<file path="src/rtl/nibble_array_pkg.sv">
// rtl/nibble_array_pkg.sv - shared geometry, reader states and element ordering for the nibble array
package nibble_array_pkg;

    localparam int D0 = 4;
    localparam int D1 = 2;
    localparam int D2 = 3;
    localparam int W  = 4;
    localparam int N  = D0 * D1 * D2;

    typedef enum logic [1:0] {
        IDLE   = 2'd0,
        LOAD   = 2'd1,
        STREAM = 2'd2,
        SUM    = 2'd3
    } rd_state_e;

    // Innermost index is stored descending so [a][b][D2-1] lands at the lowest k of its row.
    function automatic int flat_index(input int a, input int b, input int c);
        return (a * D1 + b) * D2 + (D2 - 1 - c);
    endfunction

endpackage

</file>
<file path="src/rtl/nibble_checksum_acc.sv">
// rtl/nibble_checksum_acc.sv - running XOR and zero-extended additive checksum of streamed elements
module nibble_checksum_acc #(
    parameter int W  = nibble_array_pkg::W,
    parameter int CW = 5
) (
    input  logic            clk,
    input  logic            rst,
    input  logic            clear_i,
    input  logic            acc_en_i,
    input  logic [W-1:0]    elem_i,
    output logic [W-1:0]    sum_xor_o,
    output logic [W+CW-1:0] sum_add_o
);

    logic [W-1:0]    xor_q;
    logic [W+CW-1:0] add_q;

    always_ff @(posedge clk or posedge rst) begin
        if (rst) begin
            xor_q <= '0;
            add_q <= '0;
        end else if (clear_i) begin
            xor_q <= '0;
            add_q <= '0;
        end else if (acc_en_i) begin
            xor_q <= xor_q ^ elem_i;
            add_q <= add_q + {{CW{1'b0}}, elem_i};
        end
    end

    assign sum_xor_o = xor_q;
    assign sum_add_o = add_q;

endmodule

</file>
<file path="src/rtl/nibble_array_reader.sv">
// rtl/nibble_array_reader.sv - snapshots a flattened nibble array and streams it out with a closing checksum
module nibble_array_reader #(
    parameter int D0 = nibble_array_pkg::D0,
    parameter int D1 = nibble_array_pkg::D1,
    parameter int D2 = nibble_array_pkg::D2,
    parameter int W  = nibble_array_pkg::W,
    localparam int N  = D0 * D1 * D2,
    localparam int CW = $clog2(N + 1)
) (
    input  logic            clk,
    input  logic            rst,
    input  logic            start,
    input  logic [N*W-1:0]  arr_flat,
    output logic            busy,
    output logic            o_valid,
    input  logic            o_ready,
    output logic [W-1:0]    o_data,
    output logic [CW-1:0]   o_index,
    output logic            o_last,
    output logic            sum_valid,
    output logic [W-1:0]    sum_xor,
    output logic [W+CW-1:0] sum_add
);
    import nibble_array_pkg::*;

    rd_state_e      state_q, state_d;
    logic [N*W-1:0] snap_q;
    logic [CW-1:0]  k_q, k_d;
    logic           accept;
    logic           fire;

    assign accept = (state_q == IDLE) && start;
    assign fire   = (state_q == STREAM) && o_ready;

    always_comb begin
        state_d = state_q;
        k_d     = k_q;
        case (state_q)
            IDLE: begin
                if (start) begin
                    state_d = LOAD;
                    k_d     = '0;
                end
            end
            LOAD:   state_d = STREAM;
            STREAM: begin
                if (fire) begin
                    // k parks on the last index rather than wrapping past N-1
                    if (k_q == CW'(N - 1)) state_d = SUM;
                    else                   k_d     = k_q + CW'(1);
                end
            end
            SUM:     state_d = IDLE;
            default: state_d = IDLE;
        endcase
    end

    always_ff @(posedge clk or posedge rst) begin
        if (rst) begin
            state_q <= IDLE;
            k_q     <= '0;
            snap_q  <= '0;
        end else begin
            state_q <= state_d;
            k_q     <= k_d;
            if (accept) snap_q <= arr_flat;
        end
    end

    nibble_checksum_acc #(
        .W  (W),
        .CW (CW)
    ) u_acc (
        .clk       (clk),
        .rst       (rst),
        .clear_i   (accept),
        .acc_en_i  (fire),
        .elem_i    (o_data),
        .sum_xor_o (sum_xor),
        .sum_add_o (sum_add)
    );

    assign o_data    = snap_q[k_q*W +: W];
    assign o_index   = k_q;
    assign o_valid   = (state_q == STREAM);
    assign o_last    = o_valid && (k_q == CW'(N - 1));
    assign busy      = (state_q != IDLE);
    assign sum_valid = (state_q == SUM);

endmodule

</file>
<file path="config.mk">
export PLATFORM = asap7
export DESIGN_NAME = nibble_array_reader
export DESIGN_NICKNAME = d
export VERILOG_FILES = /design/src/rtl/nibble_array_pkg.sv /design/src/rtl/nibble_checksum_acc.sv /design/src/rtl/nibble_array_reader.sv
export SDC_FILE = /design/constraint.sdc
export NUM_CORES = 1
export LEC_CHECK = 0
export ABC_AREA = 1
export CORE_MARGIN = 1
export CORE_UTILIZATION = 42
export CORNER = TC
export CTS_BUF_LIST = BUFx4_ASAP7_75t_R BUFx8_ASAP7_75t_R
export CTS_CLUSTER_DIAMETER = 40
export DETAILED_ROUTE_END_ITERATION = 16
export DONT_BUFFER_PORTS = 1
export PLACE_DENSITY_LB_ADDON = 0.3
export REMOVE_ABC_BUFFERS = 1
export SLEW_MARGIN = 40
export SYNTH_ARGS = -nofsm -noshare
export SYNTH_HDL_FRONTEND = slang
export SYNTH_SLANG_ARGS = --single-unit
</file>
<file path="constraint.sdc">
# times in ps, capacitances in fF
create_clock -name clk -period 420 [get_ports clk]
set_input_delay 63 -clock clk [delete_from_list [all_inputs] [get_ports clk]]
set_output_delay 63 -clock clk [all_outputs]
set_load 10 [all_outputs]
</file>
<file path="asap7_excerpts/config.mk">
# Excerpt of asap7/config.mk
# The design's config.mk overrides what is set with ?=.
export DONT_USE_CELLS          = *x1p*_ASAP7* *xp*_ASAP7*
export DONT_USE_CELLS          += SDF* ICG*
export MIN_ROUTING_LAYER       ?= M2
export MIN_CLK_ROUTING_LAYER   ?= M4
export MAX_ROUTING_LAYER       ?= M7
</file>
<file path="asap7_excerpts/tech.lef">
# Excerpt of asap7/lef/asap7_tech_1x_201209.lef
LAYER M2
  TYPE ROUTING ;
  DIRECTION HORIZONTAL ;
  WIDTH 0.018 ;
  PITCH 0.045 0.036 ;
END M2
LAYER M3
  TYPE ROUTING ;
  DIRECTION VERTICAL ;
  PITCH 0.036 ;
  WIDTH 0.018 ;
END M3
LAYER M4
  TYPE ROUTING ;
  DIRECTION HORIZONTAL ;
  PITCH 0.048 ;
  WIDTH 0.024 ;
END M4
LAYER M5
  TYPE ROUTING ;
  DIRECTION VERTICAL ;
  PITCH 0.048 ;
  WIDTH 0.024 ;
END M5
LAYER M6
  TYPE ROUTING ;
  DIRECTION HORIZONTAL ;
  PITCH 0.064 ;
  WIDTH 0.032 ;
END M6
LAYER M7
  TYPE ROUTING ;
  DIRECTION VERTICAL ;
  PITCH 0.064 ;
  WIDTH 0.032 ;
  TYPE ROUTING ;
  DIRECTION VERTICAL ;
END M7
# Excerpt of asap7/lef/asap7sc7p5t_28_R_1x_220121a.lef
SITE asap7sc7p5t
  CLASS CORE ;
  SIZE 0.054 BY 0.270 ;
END asap7sc7p5t
</file>
<file path="asap7_excerpts/setRC.tcl">
# Excerpt of asap7/setRC.tcl
# Resistance in kohm and capacitance in fF, per um of wire. Final timing uses extracted values instead.
set_layer_rc -layer M2 -resistance 4.62311E-02 -capacitance 1.84542E-01
set_layer_rc -layer M3 -resistance 3.63251E-02 -capacitance 1.53955E-01
set_layer_rc -layer M4 -resistance 2.03083E-02 -capacitance 1.89434E-01
set_layer_rc -layer M5 -resistance 1.93005E-02 -capacitance 1.71593E-01
set_layer_rc -layer M6 -resistance 1.18619E-02 -capacitance 1.76146E-01
set_layer_rc -layer M7 -resistance 1.25311E-02 -capacitance 1.47030E-01
set_wire_rc -signal -resistance 3.23151E-02 -capacitance 1.73323E-01
set_wire_rc -clock -resistance 5.13971E-02 -capacitance 1.44549E-01
</file>
<file path="asap7_excerpts/cells.lib">
/* Excerpt of the cell library that the flow read, with its values unchanged. It holds, for a
   selection of cell families, the type with the most total area after synthesis (run 1). It also
   covers part of the worst setup path after synthesis (run 1). Delay tables are given for some arcs
   of that path. All files have the units and conditions of the first. Other cells, attributes and
   tables are omitted. */
/* asap7/lib/NLDM/asap7sc7p5t_AO_RVT_TT_nldm_211120.lib.gz */
library (asap7sc7p5t_AO_RVT_TT_nldm_211120) {
  delay_model : table_lookup;
  capacitive_load_unit (1,ff);
  leakage_power_unit : "1pW";
  time_unit : "1ps";
  voltage_unit : "1V";
  nom_temperature : 25;
  nom_voltage : 0.7;
  operating_conditions (PVT_0P7V_25C) {
    process : 1;
    temperature : 25;
    voltage : 0.7;
  }
  cell (AO21x1_ASAP7_75t_R) {
    area : 0.08748;
    leakage_power () {
      value : 121.333;
    }
    pin (Y) {
      direction : output;
      function : "(A1 * A2) + (B)";
    }
    pin (A1) {
      direction : input;
      capacitance : 0.556025;
    }
    pin (A2) {
      direction : input;
      capacitance : 0.57002;
    }
    pin (B) {
      direction : input;
      capacitance : 0.570737;
    }
  }
}
/* asap7/lib/NLDM/asap7sc7p5t_INVBUF_RVT_TT_nldm_220122.lib.gz */
library (asap7sc7p5t_INVBUF_RVT_TT_nldm_211120) {
  lu_table_template (delay_template_7x7_x1) {
    variable_1 : input_net_transition;
    variable_2 : total_output_net_capacitance;
  }
  cell (INVx2_ASAP7_75t_R) {
    area : 0.05832;
    pin (Y) {
      direction : output;
      function : "!A";
      timing () {
        related_pin : "A";
        timing_sense : negative_unate;
        timing_type : combinational;
        cell_rise (delay_template_7x7_x1) {
          index_1 ("5, 10, 20, 40, 80, 160, 320");
          index_2 ("1.44, 2.88, 5.76, 11.52, 23.04, 46.08, 92.16");
          values ( \
            "6.49347, 9.41474, 15.2047, 26.5584, 49.3146, 94.8683, 185.85", \
            "8.27935, 11.1874, 16.9408, 28.3718, 51.0889, 96.5722, 187.521", \
            "11.0707, 14.8192, 20.7805, 32.1129, 54.7735, 100.292, 191.147", \
            "14.8689, 20.0835, 27.8112, 39.6002, 62.1793, 107.58, 198.812", \
            "20.0249, 27.2426, 38.1003, 53.869, 77.4781, 122.866, 213.88", \
            "27.0267, 36.9854, 52.263, 74.0819, 105.708, 153.744, 243.782", \
            "36.7686, 50.5268, 71.2707, 101.886, 145.512, 209.626, 305.512" \
          );
        }
      }
    }
    pin (A) {
      direction : input;
      capacitance : 1.19281;
    }
  }
}
/* asap7/lib/NLDM/asap7sc7p5t_OA_RVT_TT_nldm_211120.lib.gz */
library (asap7sc7p5t_OA_RVT_TT_nldm_211120) {
  cell (OAI21x1_ASAP7_75t_R) {
    area : 0.11664;
    leakage_power () {
      value : 140.085;
    }
    pin (Y) {
      direction : output;
      function : "(!A1 * !A2) + (!B)";
    }
    pin (A1) {
      direction : input;
      capacitance : 1.1124;
    }
    pin (A2) {
      direction : input;
      capacitance : 0.952497;
    }
    pin (B) {
      direction : input;
      capacitance : 1.25069;
    }
  }
}
/* asap7/lib/NLDM/asap7sc7p5t_SEQ_RVT_TT_nldm_220123.lib */
library (asap7sc7p5t_SEQ_RVT_TT_nldm_220123) {
  cell (DFFASRHQNx1_ASAP7_75t_R) {
    area : 0.37908;
    leakage_power () {
      value : 288.555;
    }
    pin (QN) {
      direction : output;
      function : "IQN";
    }
    pin (CLK) {
      direction : input;
      capacitance : 0.462899;
    }
    pin (D) {
      direction : input;
      capacitance : 0.561679;
    }
    pin (RESETN) {
      direction : input;
      capacitance : 0.73979;
    }
    pin (SETN) {
      direction : input;
      capacitance : 1.07945;
    }
    ff (IQN,IQNN) {
      clear : "!SETN";
      clocked_on : "CLK";
      next_state : "!D";
      preset : "!RESETN";
    }
  }
}
/* asap7/lib/NLDM/asap7sc7p5t_SIMPLE_RVT_TT_nldm_211120.lib.gz */
library (asap7sc7p5t_SIMPLE_RVT_TT_nldm_211120) {
  lu_table_template (delay_template_7x7_x1) {
    variable_1 : input_net_transition;
    variable_2 : total_output_net_capacitance;
  }
  cell (NOR2x1_ASAP7_75t_R) {
    area : 0.08748;
    leakage_power () {
      value : 82.0628;
    }
    pin (Y) {
      direction : output;
      function : "(!A * !B)";
    }
    pin (A) {
      direction : input;
      capacitance : 1.00136;
    }
    pin (B) {
      direction : input;
      capacitance : 1.01718;
    }
  }
  cell (NOR2x2_ASAP7_75t_R) {
    area : 0.1458;
    pin (Y) {
      direction : output;
      function : "(!A * !B)";
      timing () {
        related_pin : "B";
        timing_sense : negative_unate;
        timing_type : combinational;
        cell_fall (delay_template_7x7_x1) {
          index_1 ("5, 10, 20, 40, 80, 160, 320");
          index_2 ("1.44, 2.88, 5.76, 11.52, 23.04, 46.08, 92.16");
          values ( \
            "7.57852, 10.0167, 14.8267, 24.2517, 43.0262, 80.4816, 155.398", \
            "9.17407, 11.6296, 16.5004, 25.9813, 44.7766, 82.1907, 157.094", \
            "11.8038, 14.945, 20.0166, 29.4381, 48.2054, 85.619, 160.568", \
            "15.4181, 19.7415, 26.3428, 36.6075, 55.2911, 92.6431, 167.442", \
            "20.3562, 26.1443, 35.2838, 48.8873, 69.9344, 107.437, 181.927", \
            "27.1927, 35.0518, 47.4939, 66.1956, 94.2054, 136.107, 210.979", \
            "36.7279, 47.3142, 63.9741, 89.743, 127.333, 184.934, 269.099" \
          );
        }
      }
    }
    pin (A) {
      direction : input;
      capacitance : 1.93079;
    }
    pin (B) {
      direction : input;
      capacitance : 2.05083;
    }
  }
}
</file>
Cells and area after synthesis (run 1), for the excerpt's cell types
{ "synth_cell_usage": {"columns": ["lib_cell", "n", "area_um2"], "rows": [
  ["DFFASRHQNx1", 116, 43.973],
  ["NOR2x1", 177, 15.484],
  ["AO21x1", 114, 9.973],
  ["OAI21x1", 69, 8.048],
  ["NOR2x2", 4, 0.583],
  ["INVx2", 5, 0.292],
  ["types not in the excerpt (28)", 251, 23.955],
  ["all cells", 736, 102.308]
]} }

Worst setup path after synthesis (run 1), arc by arc
No wires, ideal clock.
{ "synth_launch": {"path_type": "register to register", "launch_clock_arrival_ps": 0.0} }
{ "synth_path_arcs": {"columns": ["lib_cell", "arc", "edge_in_out", "in_slew_ps", "fanout", "output_load_fF", "arc_delay_ps", "out_arrival_ps"], "rows": [
  ["DFFASRHQNx1", "CLK to QN", "rise to fall", 0.0, 1, 1.20, 54.5, 54.5],
  ["BUFx6f", "A to Y", "fall to fall", 25.6, 10, 12.36, 29.5, 84.0],
  ["INVx3", "A to Y", "fall to rise", 19.0, 10, 20.89, 36.7, 120.7],
  ["NOR2x1", "B to Y", "rise to fall", 63.5, 7, 6.46, 46.0, 166.7],
  ["OAI21x1", "B to Y", "fall to rise", 55.3, 1, 2.05, 21.2, 187.9],
  ["NOR2x2", "B to Y", "rise to fall", 26.6, 4, 4.53, 19.7, 207.6],
  ["INVx2", "A to Y", "fall to rise", 22.9, 2, 2.36, 14.2, 221.8],
  ["NAND3x1", "B to Y", "rise to fall", 16.0, 2, 1.56, 13.6, 235.3],
  ["NAND2x1", "B to Y", "fall to rise", 19.6, 2, 2.83, 22.3, 257.7],
  ["NOR2x2", "A to Y", "rise to fall", 34.1, 2, 2.07, 18.3, 275.9],
  ["AOI21x1", "A1 to Y", "fall to rise", 18.2, 6, 5.33, 31.5, 307.4],
  ["OA21x2", "A1 to Y", "rise to rise", 53.1, 1, 0.57, 31.7, 339.1],
  ["OA21x2", "B to Y", "rise to rise", 9.8, 1, 0.56, 20.6, 359.7]
]} }
{ "synth_capture": {"arrival_time_ps": 359.7, "t_required_ps": 400.0, "path_slack_ps": 40.2} }

==> results.sh, run 1 <==
export IMPL_routed_length_on_m3_mm=1.07
export IMPL_grt_first_pass_wirelength_mm=3.54
export IMPL_synth_area_per_cell_um2=0.139
export IMPL_drt_first_pass_iters=4
export IMPL_netSwitchingPower_uw=1080
export IMPL_grt_total_usage=0.0907
export IMPL_drtAntennaViolNets=0
export IMPL_post_route_cells_drive_above_1_share=0.285
export IMPL_setup_repair_after_global_routing_missed_its_margin="yes"
export IMPL_power_frac_seq=0.285
export IMPL_floorplan_initialDensity=0.427
export IMPL_final_min_clock_period_ps=443
export IMPL_post_place_ws_ps=-8.95
export IMPL_regToRegStartpoint="o_index[0]"
export IMPL_placement_io_buffers=0
export IMPL_synth_seq_cells=116
export IMPL_achievable_frequency_ghz=2.26
export IMPL_power_share_combinational=0.592
export IMPL_irDropWorstVdd_mv=8.70
export IMPL_ys_async_sr_fraction=1.00
export IMPL_h_tree_depth=4
export IMPL_sw_frac_of_total=0.451
export IMPL_slowest_stage_cell_on_the_critical_path="DFFASRHQNx1"
export IMPL_critical_path_startpoint="o_index[0]"
export IMPL_worst_slew_margin_rel=0.466
export IMPL_timing_critical_path_max_delay_family="buffers and inverters"
export IMPL_diodes=0
export IMPL_worst_path_max_fanout=8
export IMPL_syn_to_final_growth_pct=28.1
export IMPL_routed_via_count=7620
export IMPL_timing_critical_path_cells="BUFx6f, BUFx12f, NAND2x2, BUFx3, OAI21x1, NOR2x1, NOR2x2, BUFx6f, NOR2x2, INVx2, BUFx6f"
export IMPL_drc_errors=0
export IMPL_number_of_drc_violations_after_detailed_routing_iteration_0=182
export IMPL_wl_m4_um=203
export IMPL_p_per_area_nw_per_um2=18200
export IMPL_totalWireLength_mm=2.29
export IMPL_share_clk_of_total_power=0.123
export IMPL_synthesis_area_um2=102
export IMPL_layout_common_cells="NOR2x1, BUFx2, DFFASRHQNx1, TIEHIx1, AO21x1"
export IMPL_leakage_uw=0.0943
export IMPL_cts_tree="built"
export IMPL_critical_setup_path_kind="flop to output port"
export IMPL_timing_critical_path_mode_cell="BUFx6f"
export IMPL_failing_checks="setup timing"
export IMPL_critical_path_reg2reg_endpoint="u_acc.sum_add_o[4]"
export IMPL_ys_warn_count=1
export IMPL_clock_latency_ps=78
export IMPL_drt_m2_wl_um=941
export IMPL_critical_path_max_stage_delay_ps=79
export IMPL_holdWs_ps=4.17
export IMPL_power_report_internal_total_uw=1310
export IMPL_cts_path_max_buffers=2
export IMPL_timing_final_setup_violations=6
export IMPL_vias_per_cell=6.50
export IMPL_fp_dieW_um=17.6
export IMPL_period_share=1.05
export IMPL_gr_total_overflow=0
export IMPL_worst_setup_hold_path_clk_slew_ps=17
export IMPL_tightestPinTransition_ps=171
export IMPL_rrSetupSlack_ps=-4
export IMPL_via_count_of_the_first_global_routing_pass=7024
export IMPL_clock_root_buffer="BUFx4"
export IMPL_total_power_uw=2390
export IMPL_avgRoutedWirePerCell_um=1.95
export IMPL_path_depth=11
export IMPL_layout_cells_most_common="NOR2x1"
export IMPL_clkSinkCount=116
export IMPL_synth_cell_type_count=34
export IMPL_fp_dieArea_um2=310
export IMPL_required_arrival_time_at_the_worst_endpoint_ps=357
export IMPL_die_height_um=17.6
export IMPL_critical_path_buf_inv_count=6
export IMPL_maxSlewViolCount=0
export IMPL_dp_final_hpwl_mm=1.56
export IMPL_syn_instance_count=736
export IMPL_layout_core_utilization=0.548
export IMPL_run_status="complete, but fails checks"
export IMPL_fin_nets=1146
export IMPL_post_layout_nonfiller_instances=1173
export IMPL_worst_clock_skew_ps=4.89
export IMPL_largest_net_degree_at_the_start_of_global_routing=78
export IMPL_core_area_um2=239
export IMPL_hold_viol_final=0
export IMPL_critical_path_capture_point_type="output port"
export IMPL_cp_start_kind="flop"
export IMPL_top_level_ports=126
export IMPL_core_rowCount=57
export IMPL_placedCellCount=958
export IMPL_cts_buffers_inserted=17
export IMPL_arrival_ps=380
export IMPL_timing_critical_path_to="o_data[2]"
export IMPL_max_cap_check_violation_count=0
export IMPL_num_fill_cells=1305
export IMPL_setup_ws_ps=-22.9
export IMPL_yosysSeqAreaShare=0.430
export IMPL_worst_hold_class="input port to flop"
export IMPL_finalWeightedCongestion=0.576
export IMPL_reg2regPathDepth=17
export IMPL_synthFlopType="DFFASRHQNx1"
metrics by stage:
stage,TNS [ps],area [um2]
floorplan,-60184,102
global placement,-5.29,110
detailed placement,-10.9,110
CTS,-70.6,126
global route,-180,131
finish,-77.9,131
worst register-to-register path, stage by stage, from the launching register on:
cell	delay [ps]
DFFASRHQNx1	79
BUFx6f	33
BUFx12f	20
BUFx3	21
NOR2x1	12
OAI21x1	15
INVx1	13
OAI21x1	11
AOI21x1	17
OAI21x1	15
BUFx3	22
AOI21x1	20
INVx1	17
OAI21x1	15
AOI21x1	29
BUFx3	30
OAI21x1	11
AND3x1	27
cells in the mapped netlist (3+ instances only):
library cell	n	area, um2
NOR2x1	177	15.5
DFFASRHQNx1	116	44.0
AO21x1	114	9.97
OAI21x1	69	8.05
INVx1	60	2.62
AOI21x1	39	4.55
NAND2x1	29	2.54
BUFx2	25	1.82
AND3x1	17	1.49
NAND3x1	11	1.76
OA21x2	9	0.919
AND2x2	7	0.612
BUFx6f	7	1.02
BUFx12f	5	1.31
INVx2	5	0.292
NOR3x1	5	0.802
OR3x1	5	0.437
AOI22x1	4	0.583
BUFx4f	4	0.467
NOR2x2	4	0.583
XOR2x2	4	0.642
INVx3	3	0.219
OAI22x1	3	0.437
how the worst min path moves through the flow:
stage / startpoint / end / slack, ps / depth (start not counted)
2_1_floorplan: u_acc.sum_add_o[6] / u_acc.sum_add_o[6] / 62 / 1
3_3_place_gp: u_acc.sum_add_o[6] / u_acc.sum_add_o[6] / 66 / 1
3_5_place_dp: u_acc.sum_add_o[6] / u_acc.sum_add_o[6] / 66 / 1
4_1_cts: rst / snap_q[59] / 1 / 1
5_1_grt: arr_flat[59] / snap_q[59] / 0.02 / 2
6_report: arr_flat[24] / snap_q[24] / 4 / 2
state kept, by name, summed over array words and instances (netlist names):
| signal | count |
|---|---|
| o_index | 5 |
| u_acc.sum_add_o | 9 |
| u_acc.sum_xor_o | 4 |
| snap_q | 96 |
| state_q | 2 |
power by group through the flow:
| stage | clock network [uW] | logic, uW | registers [uW] |
|---|---|---|---|
| floorplan | 0 | 1040 | 705 |
| global placement | 0 | 1170 | 686 |
| detailed placement | 0 | 1190 | 683 |
| CTS | 299 | 1330 | 680 |
| global route | 310 | 1480 | 691 |
| finish | 295 | 1410 | 680 |
routing by layer:
metal,vias up,global-route usage,part of all wire
M1,2906,-,-
M2,4252,0.224,0.41
M3,387,0.169,0.47
M4,75,0.0311,0.089
M5,0,0.0233,0.031
M6,0,0,0
M7,-,0,0
what timing repair did:
action / 4_1_cts / 5_1_grt
setup endpoints to repair: 5 / 9
pin swaps: 22 / 37
gates cloned: 4 / 1
hold buffers: 97 / 32
hold endpoints to repair: 97 / 34
setup buffers: 26 / 23
gates resized for setup: 28 / 14
logic make-up after synthesis:
| logic type | after synthesis | share of synthesized area |
|---|---|---|
| AND/OR/NAND/NOR | 259 | 0.237 |
| AO/OA/AOI/OAI | 243 | 0.247 |
| flip-flops | 116 | 0.430 |
| buffers and inverters | 113 | 0.0802 |
| XOR/XNOR | 4 | 0.00627 |
| other | 1 | 0.000428 |
area by class of cell:
| type | count | area, um2 | share of cell area |
|---|---|---|---|
| flip-flops and latches | 116 | 44.0 | 0.335 |
| inverters | 69 | 3.41 | 0.0260 |
| repair inverters | 2 | 0.204 | 0.00156 |
| clock inverters | 14 | 1.05 | 0.00801 |
| repair buffers | 218 | 20.1 | 0.153 |
| well taps | 114 | 3.32 | 0.0254 |
| clock buffers | 18 | 3.08 | 0.0235 |
| multi-input cells | 506 | 50.9 | 0.388 |
| tie cells | 116 | 5.07 | 0.0387 |
No activity file was read; power rests on OpenSTA's default activity.
==> inputs of run 2 (changes only) <==
CORE_UTILIZATION = 60   (was 42)
==> results.sh, run 2 (same netlist as run 1, synthesis figures left out) <==
export IMPL_run_status="complete, but fails checks"
export IMPL_failing_checks="setup timing"
export IMPL_arrival_ps=369
export IMPL_largest_register_ff_count=96
export IMPL_required_arrival_time_at_the_worst_endpoint_ps=357
export IMPL_layout_common_cells="NOR2x1, DFFASRHQNx1, TIEHIx1"
export IMPL_clkSinkCount=116
export IMPL_worst_setup_hold_path_clk_slew_ps=16
export IMPL_critical_path_startpoint="o_index[1]"
export IMPL_timing_critical_path_cells="INVx3, BUFx6f, NAND2x2, BUFx3, OAI22x1, OAI21x1, AOI21x1, OAI21x1, NAND2x1, BUFx6f"
export IMPL_h_tree_depth=4
export IMPL_irDropWorstVdd_mv=5.94
export IMPL_post_place_ws_ps=-19.8
export IMPL_slowest_stage_cell_on_the_critical_path="DFFASRHQNx1"
export IMPL_final_area_um2=128
export IMPL_timing_critical_path_max_delay_family="buffers and inverters"
export IMPL_cts_buffers_inserted=17
export IMPL_dp_final_hpwl_mm=1.49
export IMPL_worst_slew_margin_rel=0.372
export IMPL_critical_path_reg2reg_endpoint="u_acc.sum_add_o[4]"
export IMPL_fp_dieArea_um2=227
export IMPL_fp_dieW_um=15.1
export IMPL_core_area_um2=169
export IMPL_cts_path_max_buffers=2
export IMPL_layout_cells_most_common="NOR2x1"
export IMPL_path_depth=10
export IMPL_top_level_ports=126
export IMPL_routed_via_count=7721
export IMPL_cp_start_kind="flop"
export IMPL_p_per_area_nw_per_um2=18600
export IMPL_vias_per_cell=6.86
export IMPL_tightestPinTransition_ps=201
export IMPL_setup_ws_ps=-11.8
export IMPL_fin_nets=1117
export IMPL_finalWeightedCongestion=0.580
export IMPL_hold_viol_final=0
export IMPL_leakage_uw=0.0917
export IMPL_max_cap_check_violation_count=0
export IMPL_placement_io_buffers=0
export IMPL_maxSlewViolCount=0
export IMPL_drtAntennaViolNets=0
export IMPL_drt_first_pass_iters=4
export IMPL_critical_path_max_stage_delay_ps=83
export IMPL_clock_root_buffer="BUFx4"
export IMPL_timing_critical_path_to="o_data[1]"
export IMPL_critical_path_capture_point_type="output port"
export IMPL_worst_path_max_fanout=8
export IMPL_regToRegStartpoint="o_index[1]"
export IMPL_critical_setup_path_kind="flop to output port"
export IMPL_clock_latency_ps=79
export IMPL_setup_repair_after_global_routing_missed_its_margin="yes"
export IMPL_post_route_cells_drive_above_1_share=0.257
export IMPL_grt_total_usage=0.119
export IMPL_avgRoutedWirePerCell_um=2.00
export IMPL_holdWs_ps=4.03
export IMPL_achievable_frequency_ghz=2.32
export IMPL_cts_tree="built"
export IMPL_syn_to_final_growth_pct=25.0
export IMPL_registers_top_by_ff_count="snap_q"
export IMPL_die_height_um=15.1
export IMPL_number_of_drc_violations_after_detailed_routing_iteration_0=163
export IMPL_reg2regPathDepth=16
export IMPL_drc_errors=0
export IMPL_via_count_of_the_first_global_routing_pass=7233
export IMPL_rrSetupSlack_ps=-8
export IMPL_critical_path_buf_inv_count=4
export IMPL_worst_hold_class="input port to flop"
export IMPL_diodes=0
export IMPL_totalWireLength_mm=2.25
export IMPL_worst_clock_skew_ps=5.69
export IMPL_period_share=1.03
export IMPL_timing_final_setup_violations=7
export IMPL_largest_net_degree_at_the_start_of_global_routing=119
export IMPL_final_min_clock_period_ps=432
export IMPL_floorplan_initialDensity=0.607
export IMPL_grt_first_pass_wirelength_mm=3.51
export IMPL_postPlaceCellArea_um2=109
export IMPL_gr_total_overflow=0
export IMPL_core_rowCount=48
## run 2: worst register-to-register path, stage delays in order, from the launching register on
cell and delay [ps]:
DFFASRHQNx1 83, INVx3 24, BUFx6f 25, NAND2x2 19, BUFx3 25, OAI22x1 15
OAI21x1 15, AOI21x1 19, OAI21x1 17, BUFx3 23, AOI21x1 20, INVx1 17
OAI21x1 15, AOI21x1 26, BUFx6f 27, OAI21x1 12, AND3x1 26
## run 2: repair_timing
action,CTS,global route
setup buffers,32,23
pin swaps,20,18
hold buffers,98,2
cloned,2,0
endpoints found under the setup margin,9,10
gates resized for setup,19,10
hold endpoints to repair,139,2
## run 2: per-layer routing
| layer | global-route usage | share of wire | wire, um | vias to the layer above |
|---|---|---|---|---|
| M5 | 0.0380 | 0.045 | 101 | 0 |
| M1 | - | - | - | 2849 |
| M4 | 0.0364 | 0.12 | 263 | 102 |
| M2 | 0.268 | 0.32 | 727 | 4187 |
| M3 | 0.242 | 0.51 | 1160 | 583 |
| M7 | 0 | 0 | 0 | - |
| M6 | 0 | 0 | 0 | 0 |
## run 2: final cells by class
class	count	area (um2)
multi-input combinational	506	50.3
sequential	116	44.0
fill	809	40.8
timing repair buffer	190	17.8
tie	116	5.07
clock buffer	23	3.95
inverter	69	3.34
tap	96	2.80
clock inverter	8	0.583
timing repair inverter	1	0.0729
## run 2: worst min-delay path by stage
stage | start | end | slack (ps) | depth (start not counted)
2_1_floorplan | u_acc.sum_add_o[6] | u_acc.sum_add_o[6] | 62 | 1
3_3_place_gp | u_acc.sum_add_o[6] | u_acc.sum_add_o[6] | 65 | 1
3_5_place_dp | u_acc.sum_add_o[6] | u_acc.sum_add_o[6] | 68 | 1
4_1_cts | arr_flat[1] | snap_q[1] | 2 | 2
5_1_grt | arr_flat[49] | snap_q[49] | -0.1 | 2
6_report | arr_flat[37] | snap_q[37] | 4 | 2
## run 2: power breakdown
part | switching [uW] | internal (uW) | leakage (uW)
sequential | 149 | 531 | 0.0195
clock | 130 | 186 | 0.00599
combinational | 783 | 605 | 0.0662
total | 1060 | 1320 | 0.0917
## run 2: through the flow
stage	utilization	std cells	TNS (ps)	power (uW)
detailed placement	0.645	935	-40.3	1860
global route	0.758	1125	-144	2460
CTS	0.738	1098	-34.7	2290
finish	0.758	1125	-55.4	2380
global placement	0.645	935	-9.38	1840
floorplan	-	807	-60184	1740
==> inputs of run 3 (changes only) <==
ABC_AREA = not set   (was 1)
==> results.sh, run 3 <==
export IMPL_run_status="complete, but fails checks"
export IMPL_failing_checks="setup timing"
export IMPL_irDropWorstVdd_mv=5.18
export IMPL_netSwitchingPower_uw=857
export IMPL_finalWeightedCongestion=0.547
export IMPL_vias_per_cell=7.07
export IMPL_post_place_ws_ps=-2.76
export IMPL_period_share=1.04
export IMPL_cp_start_kind="flop"
export IMPL_post_route_cells_drive_above_1_share=0.414
export IMPL_gr_total_overflow=0
export IMPL_synthDominantCellAreaShare=0.489
export IMPL_routed_length_on_m3_um=958
export IMPL_yosys_top_cells_area="DFFASRHQNx1, OA21x2, NAND2x1"
export IMPL_synthTopCellsByCount="DFFASRHQNx1, NAND2x1, OA21x2"
export IMPL_clkSinkCount=116
export IMPL_drc_errors=0
export IMPL_ys_warn_count=1
export IMPL_ys_async_sr_fraction=1.00
export IMPL_worst_path_max_fanout=13
export IMPL_h_tree_depth=4
export IMPL_regToRegStartpoint="o_index[0]"
export IMPL_worst_slew_margin_rel=0.490
export IMPL_fin_nets=934
export IMPL_cts_path_max_buffers=2
export IMPL_achievable_frequency_ghz=2.28
export IMPL_synth_seq_cells=116
export IMPL_synthFlopType="DFFASRHQNx1"
export IMPL_required_arrival_time_at_the_worst_endpoint_ps=490
export IMPL_maxSlewViolCount=0
export IMPL_synth_compound_gate_area_share=0.222
export IMPL_clock_latency_ps=79
export IMPL_layout_common_cells="DFFASRHQNx1, TIEHIx1, OA21x2"
export IMPL_synth_comb_area_leader="compound AO/OA/AOI/OAI gates"
export IMPL_largest_register_ff_count=96
export IMPL_fp_dieW_um=14.2
export IMPL_diodes=0
export IMPL_drt_m2_wl_um=619
export IMPL_leakage_uw=0.0781
export IMPL_floorplan_initialDensity=0.606
export IMPL_largest_net_degree_at_the_start_of_global_routing=48
export IMPL_sw_frac_of_total=0.394
export IMPL_reg2regPathDepth=13
export IMPL_wl_m4_um=234
export IMPL_worst_setup_hold_path_clk_slew_ps=15
export IMPL_routed_via_count=6626
export IMPL_final_min_clock_period_ps=438
export IMPL_synth_area_per_cell_um2=0.146
export IMPL_drtAntennaViolNets=0
export IMPL_avgRoutedWirePerCell_um=2.04
export IMPL_grt_total_usage=0.119
export IMPL_rrSetupSlack_ps=-18
export IMPL_hold_viol_final=0
export IMPL_multiInputGateArea_um2=40.2
export IMPL_power_report_internal_total_uw=1320
export IMPL_core_area_um2=148
export IMPL_yosysTopAreaCell="DFFASRHQNx1"
export IMPL_final_setup_tns_ps=-146
export IMPL_die_height_um=14.2
export IMPL_clock_root_buffer="BUFx4"
export IMPL_ff_latch_area_um2=44.0
export IMPL_number_of_drc_violations_after_detailed_routing_iteration_0=247
export IMPL_timing_final_setup_violations=10
export IMPL_top_level_ports=126
export IMPL_yosys_area_share_simple=0.206
export IMPL_p_per_area_nw_per_um2=19800
export IMPL_power_frac_seq=0.310
export IMPL_grt_first_pass_wirelength_mm=3.02
export IMPL_synthXorXnorAreaFrac=0.0143
export IMPL_tightestPinTransition_ps=163
export IMPL_critical_setup_path_kind="flop to flop"
export IMPL_power_share_combinational=0.556
export IMPL_setup_ws_ps=-18.3
export IMPL_drt_first_pass_iters=4
export IMPL_num_fill_cells=702
export IMPL_totalWireLength_mm=1.91
export IMPL_core_rowCount=45
export IMPL_cts_tree="built"
export IMPL_yosys_cell_count_top_type="DFFASRHQNx1"
export IMPL_synth_cell_type_count=32
export IMPL_critical_path_startpoint="o_index[0]"
export IMPL_syn_to_final_growth_pct=22.5
export IMPL_timing_critical_path_to="u_acc.sum_add_o[7]"
export IMPL_total_power_uw=2170
export IMPL_registers_top_by_ff_count="snap_q"
export IMPL_yosysSeqAreaShare=0.489
export IMPL_fp_dieArea_um2=203
export IMPL_setup_repair_after_global_routing_missed_its_margin="yes"
export IMPL_max_cap_check_violation_count=0
export IMPL_worst_hold_class="input port to flop"
export IMPL_critical_path_reg2reg_endpoint="u_acc.sum_add_o[7]"
export IMPL_synthesis_area_um2=89.8
export IMPL_via_count_of_the_first_global_routing_pass=6330
export IMPL_cts_buffers_inserted=17
export IMPL_dp_final_hpwl_mm=1.35
export IMPL_worst_clock_skew_ps=5.21
export IMPL_critical_path_capture_point_type="flop"
export IMPL_synth_adder_area_share=0.00292
export IMPL_share_clk_of_total_power=0.134
export IMPL_placement_io_buffers=0
export IMPL_arrival_ps=508
export IMPL_syn_instance_count=616
-- run 3: how the worst min path moves through the flow --
stage	from	end	cells after the start
CTS	arr_flat[33]	snap_q[33]	2
floorplan	u_acc.sum_add_o[3]	u_acc.sum_add_o[3]	1
global placement	u_acc.sum_add_o[3]	u_acc.sum_add_o[3]	1
finish	arr_flat[39]	snap_q[39]	2
detailed placement	u_acc.sum_add_o[3]	u_acc.sum_add_o[3]	1
global route	arr_flat[39]	snap_q[39]	2
-- run 3: worst max-delay path, cell delays in order (launching register included) --
cell and delay (ps):
DFFASRHQNx1 66, BUFx3 26, BUFx6f 21, BUFx12f 20, OA211x2 32, OR3x1 29
AND3x1 18, AO221x1 38, MAJx2 35, MAJx2 32, AOI21x1 32, BUFx3 31
OAI21x1 9, OA211x2 37
-- run 3: cell families (layout without fill, tap and decap cells) --
group,count (synthesis),in the layout
fa+ha+maj,2,2
compound gates,186,186
xor+xnor,8,8
flops,116,116
simple gates,210,210
buf+inv,93,209
other cells,1,116
-- run 3: final cells by class --
| class | instances | area share |
|---|---|---|
| sequential | 116 | 0.399 |
| multi-input combinational | 406 | 0.365 |
| timing repair buffer | 129 | 0.108 |
| tie | 116 | 0.0461 |
| clock buffer | 19 | 0.0282 |
| tap | 90 | 0.0238 |
| inverter | 48 | 0.0205 |
| clock inverter | 13 | 0.00940 |
-- run 3: timing repair --
action,4_1_cts,5_1_grt
gates resized for setup,23,9
setup buffers,7,5
hold endpoints to repair,88,0
cloned,1,2
pin swaps,5,9
hold buffers,73,0
endpoints found under the setup margin,10,11
-- run 3: metrics by stage --
step	utilization	area (um2)	std cells	hold WS, ps
final	0.742	110	937	6.06
after global routing	0.742	110	937	0.626
after CTS	0.735	109	930	3.52
after detailed placement	0.661	98.0	817	58.4
after global placement	0.661	98.0	817	57.9
after floorplan	-	91.2	686	56.0
-- run 3: routing by layer --
layer / track usage / vias up / part of all wire
M1: - / 2392 / -
M5: 0.0414 / 2 / 0.050
M2: 0.258 / 3612 / 0.32
M4: 0.0431 / 100 / 0.12
M6: 0 / 0 / 0.00052
M3: 0.242 / 520 / 0.50
M7: 0 / - / 0
-- run 3: power groups by stage --
| stage | sequential (uW) | clock (uW) | combinational (uW) |
|---|---|---|---|
| after global placement | 678 | 0 | 1080 |
| after floorplan | 693 | 0 | 905 |
| after CTS | 673 | 293 | 1170 |
| final | 674 | 292 | 1210 |
| after global routing | 682 | 304 | 1250 |
| after detailed placement | 678 | 0 | 1100 |
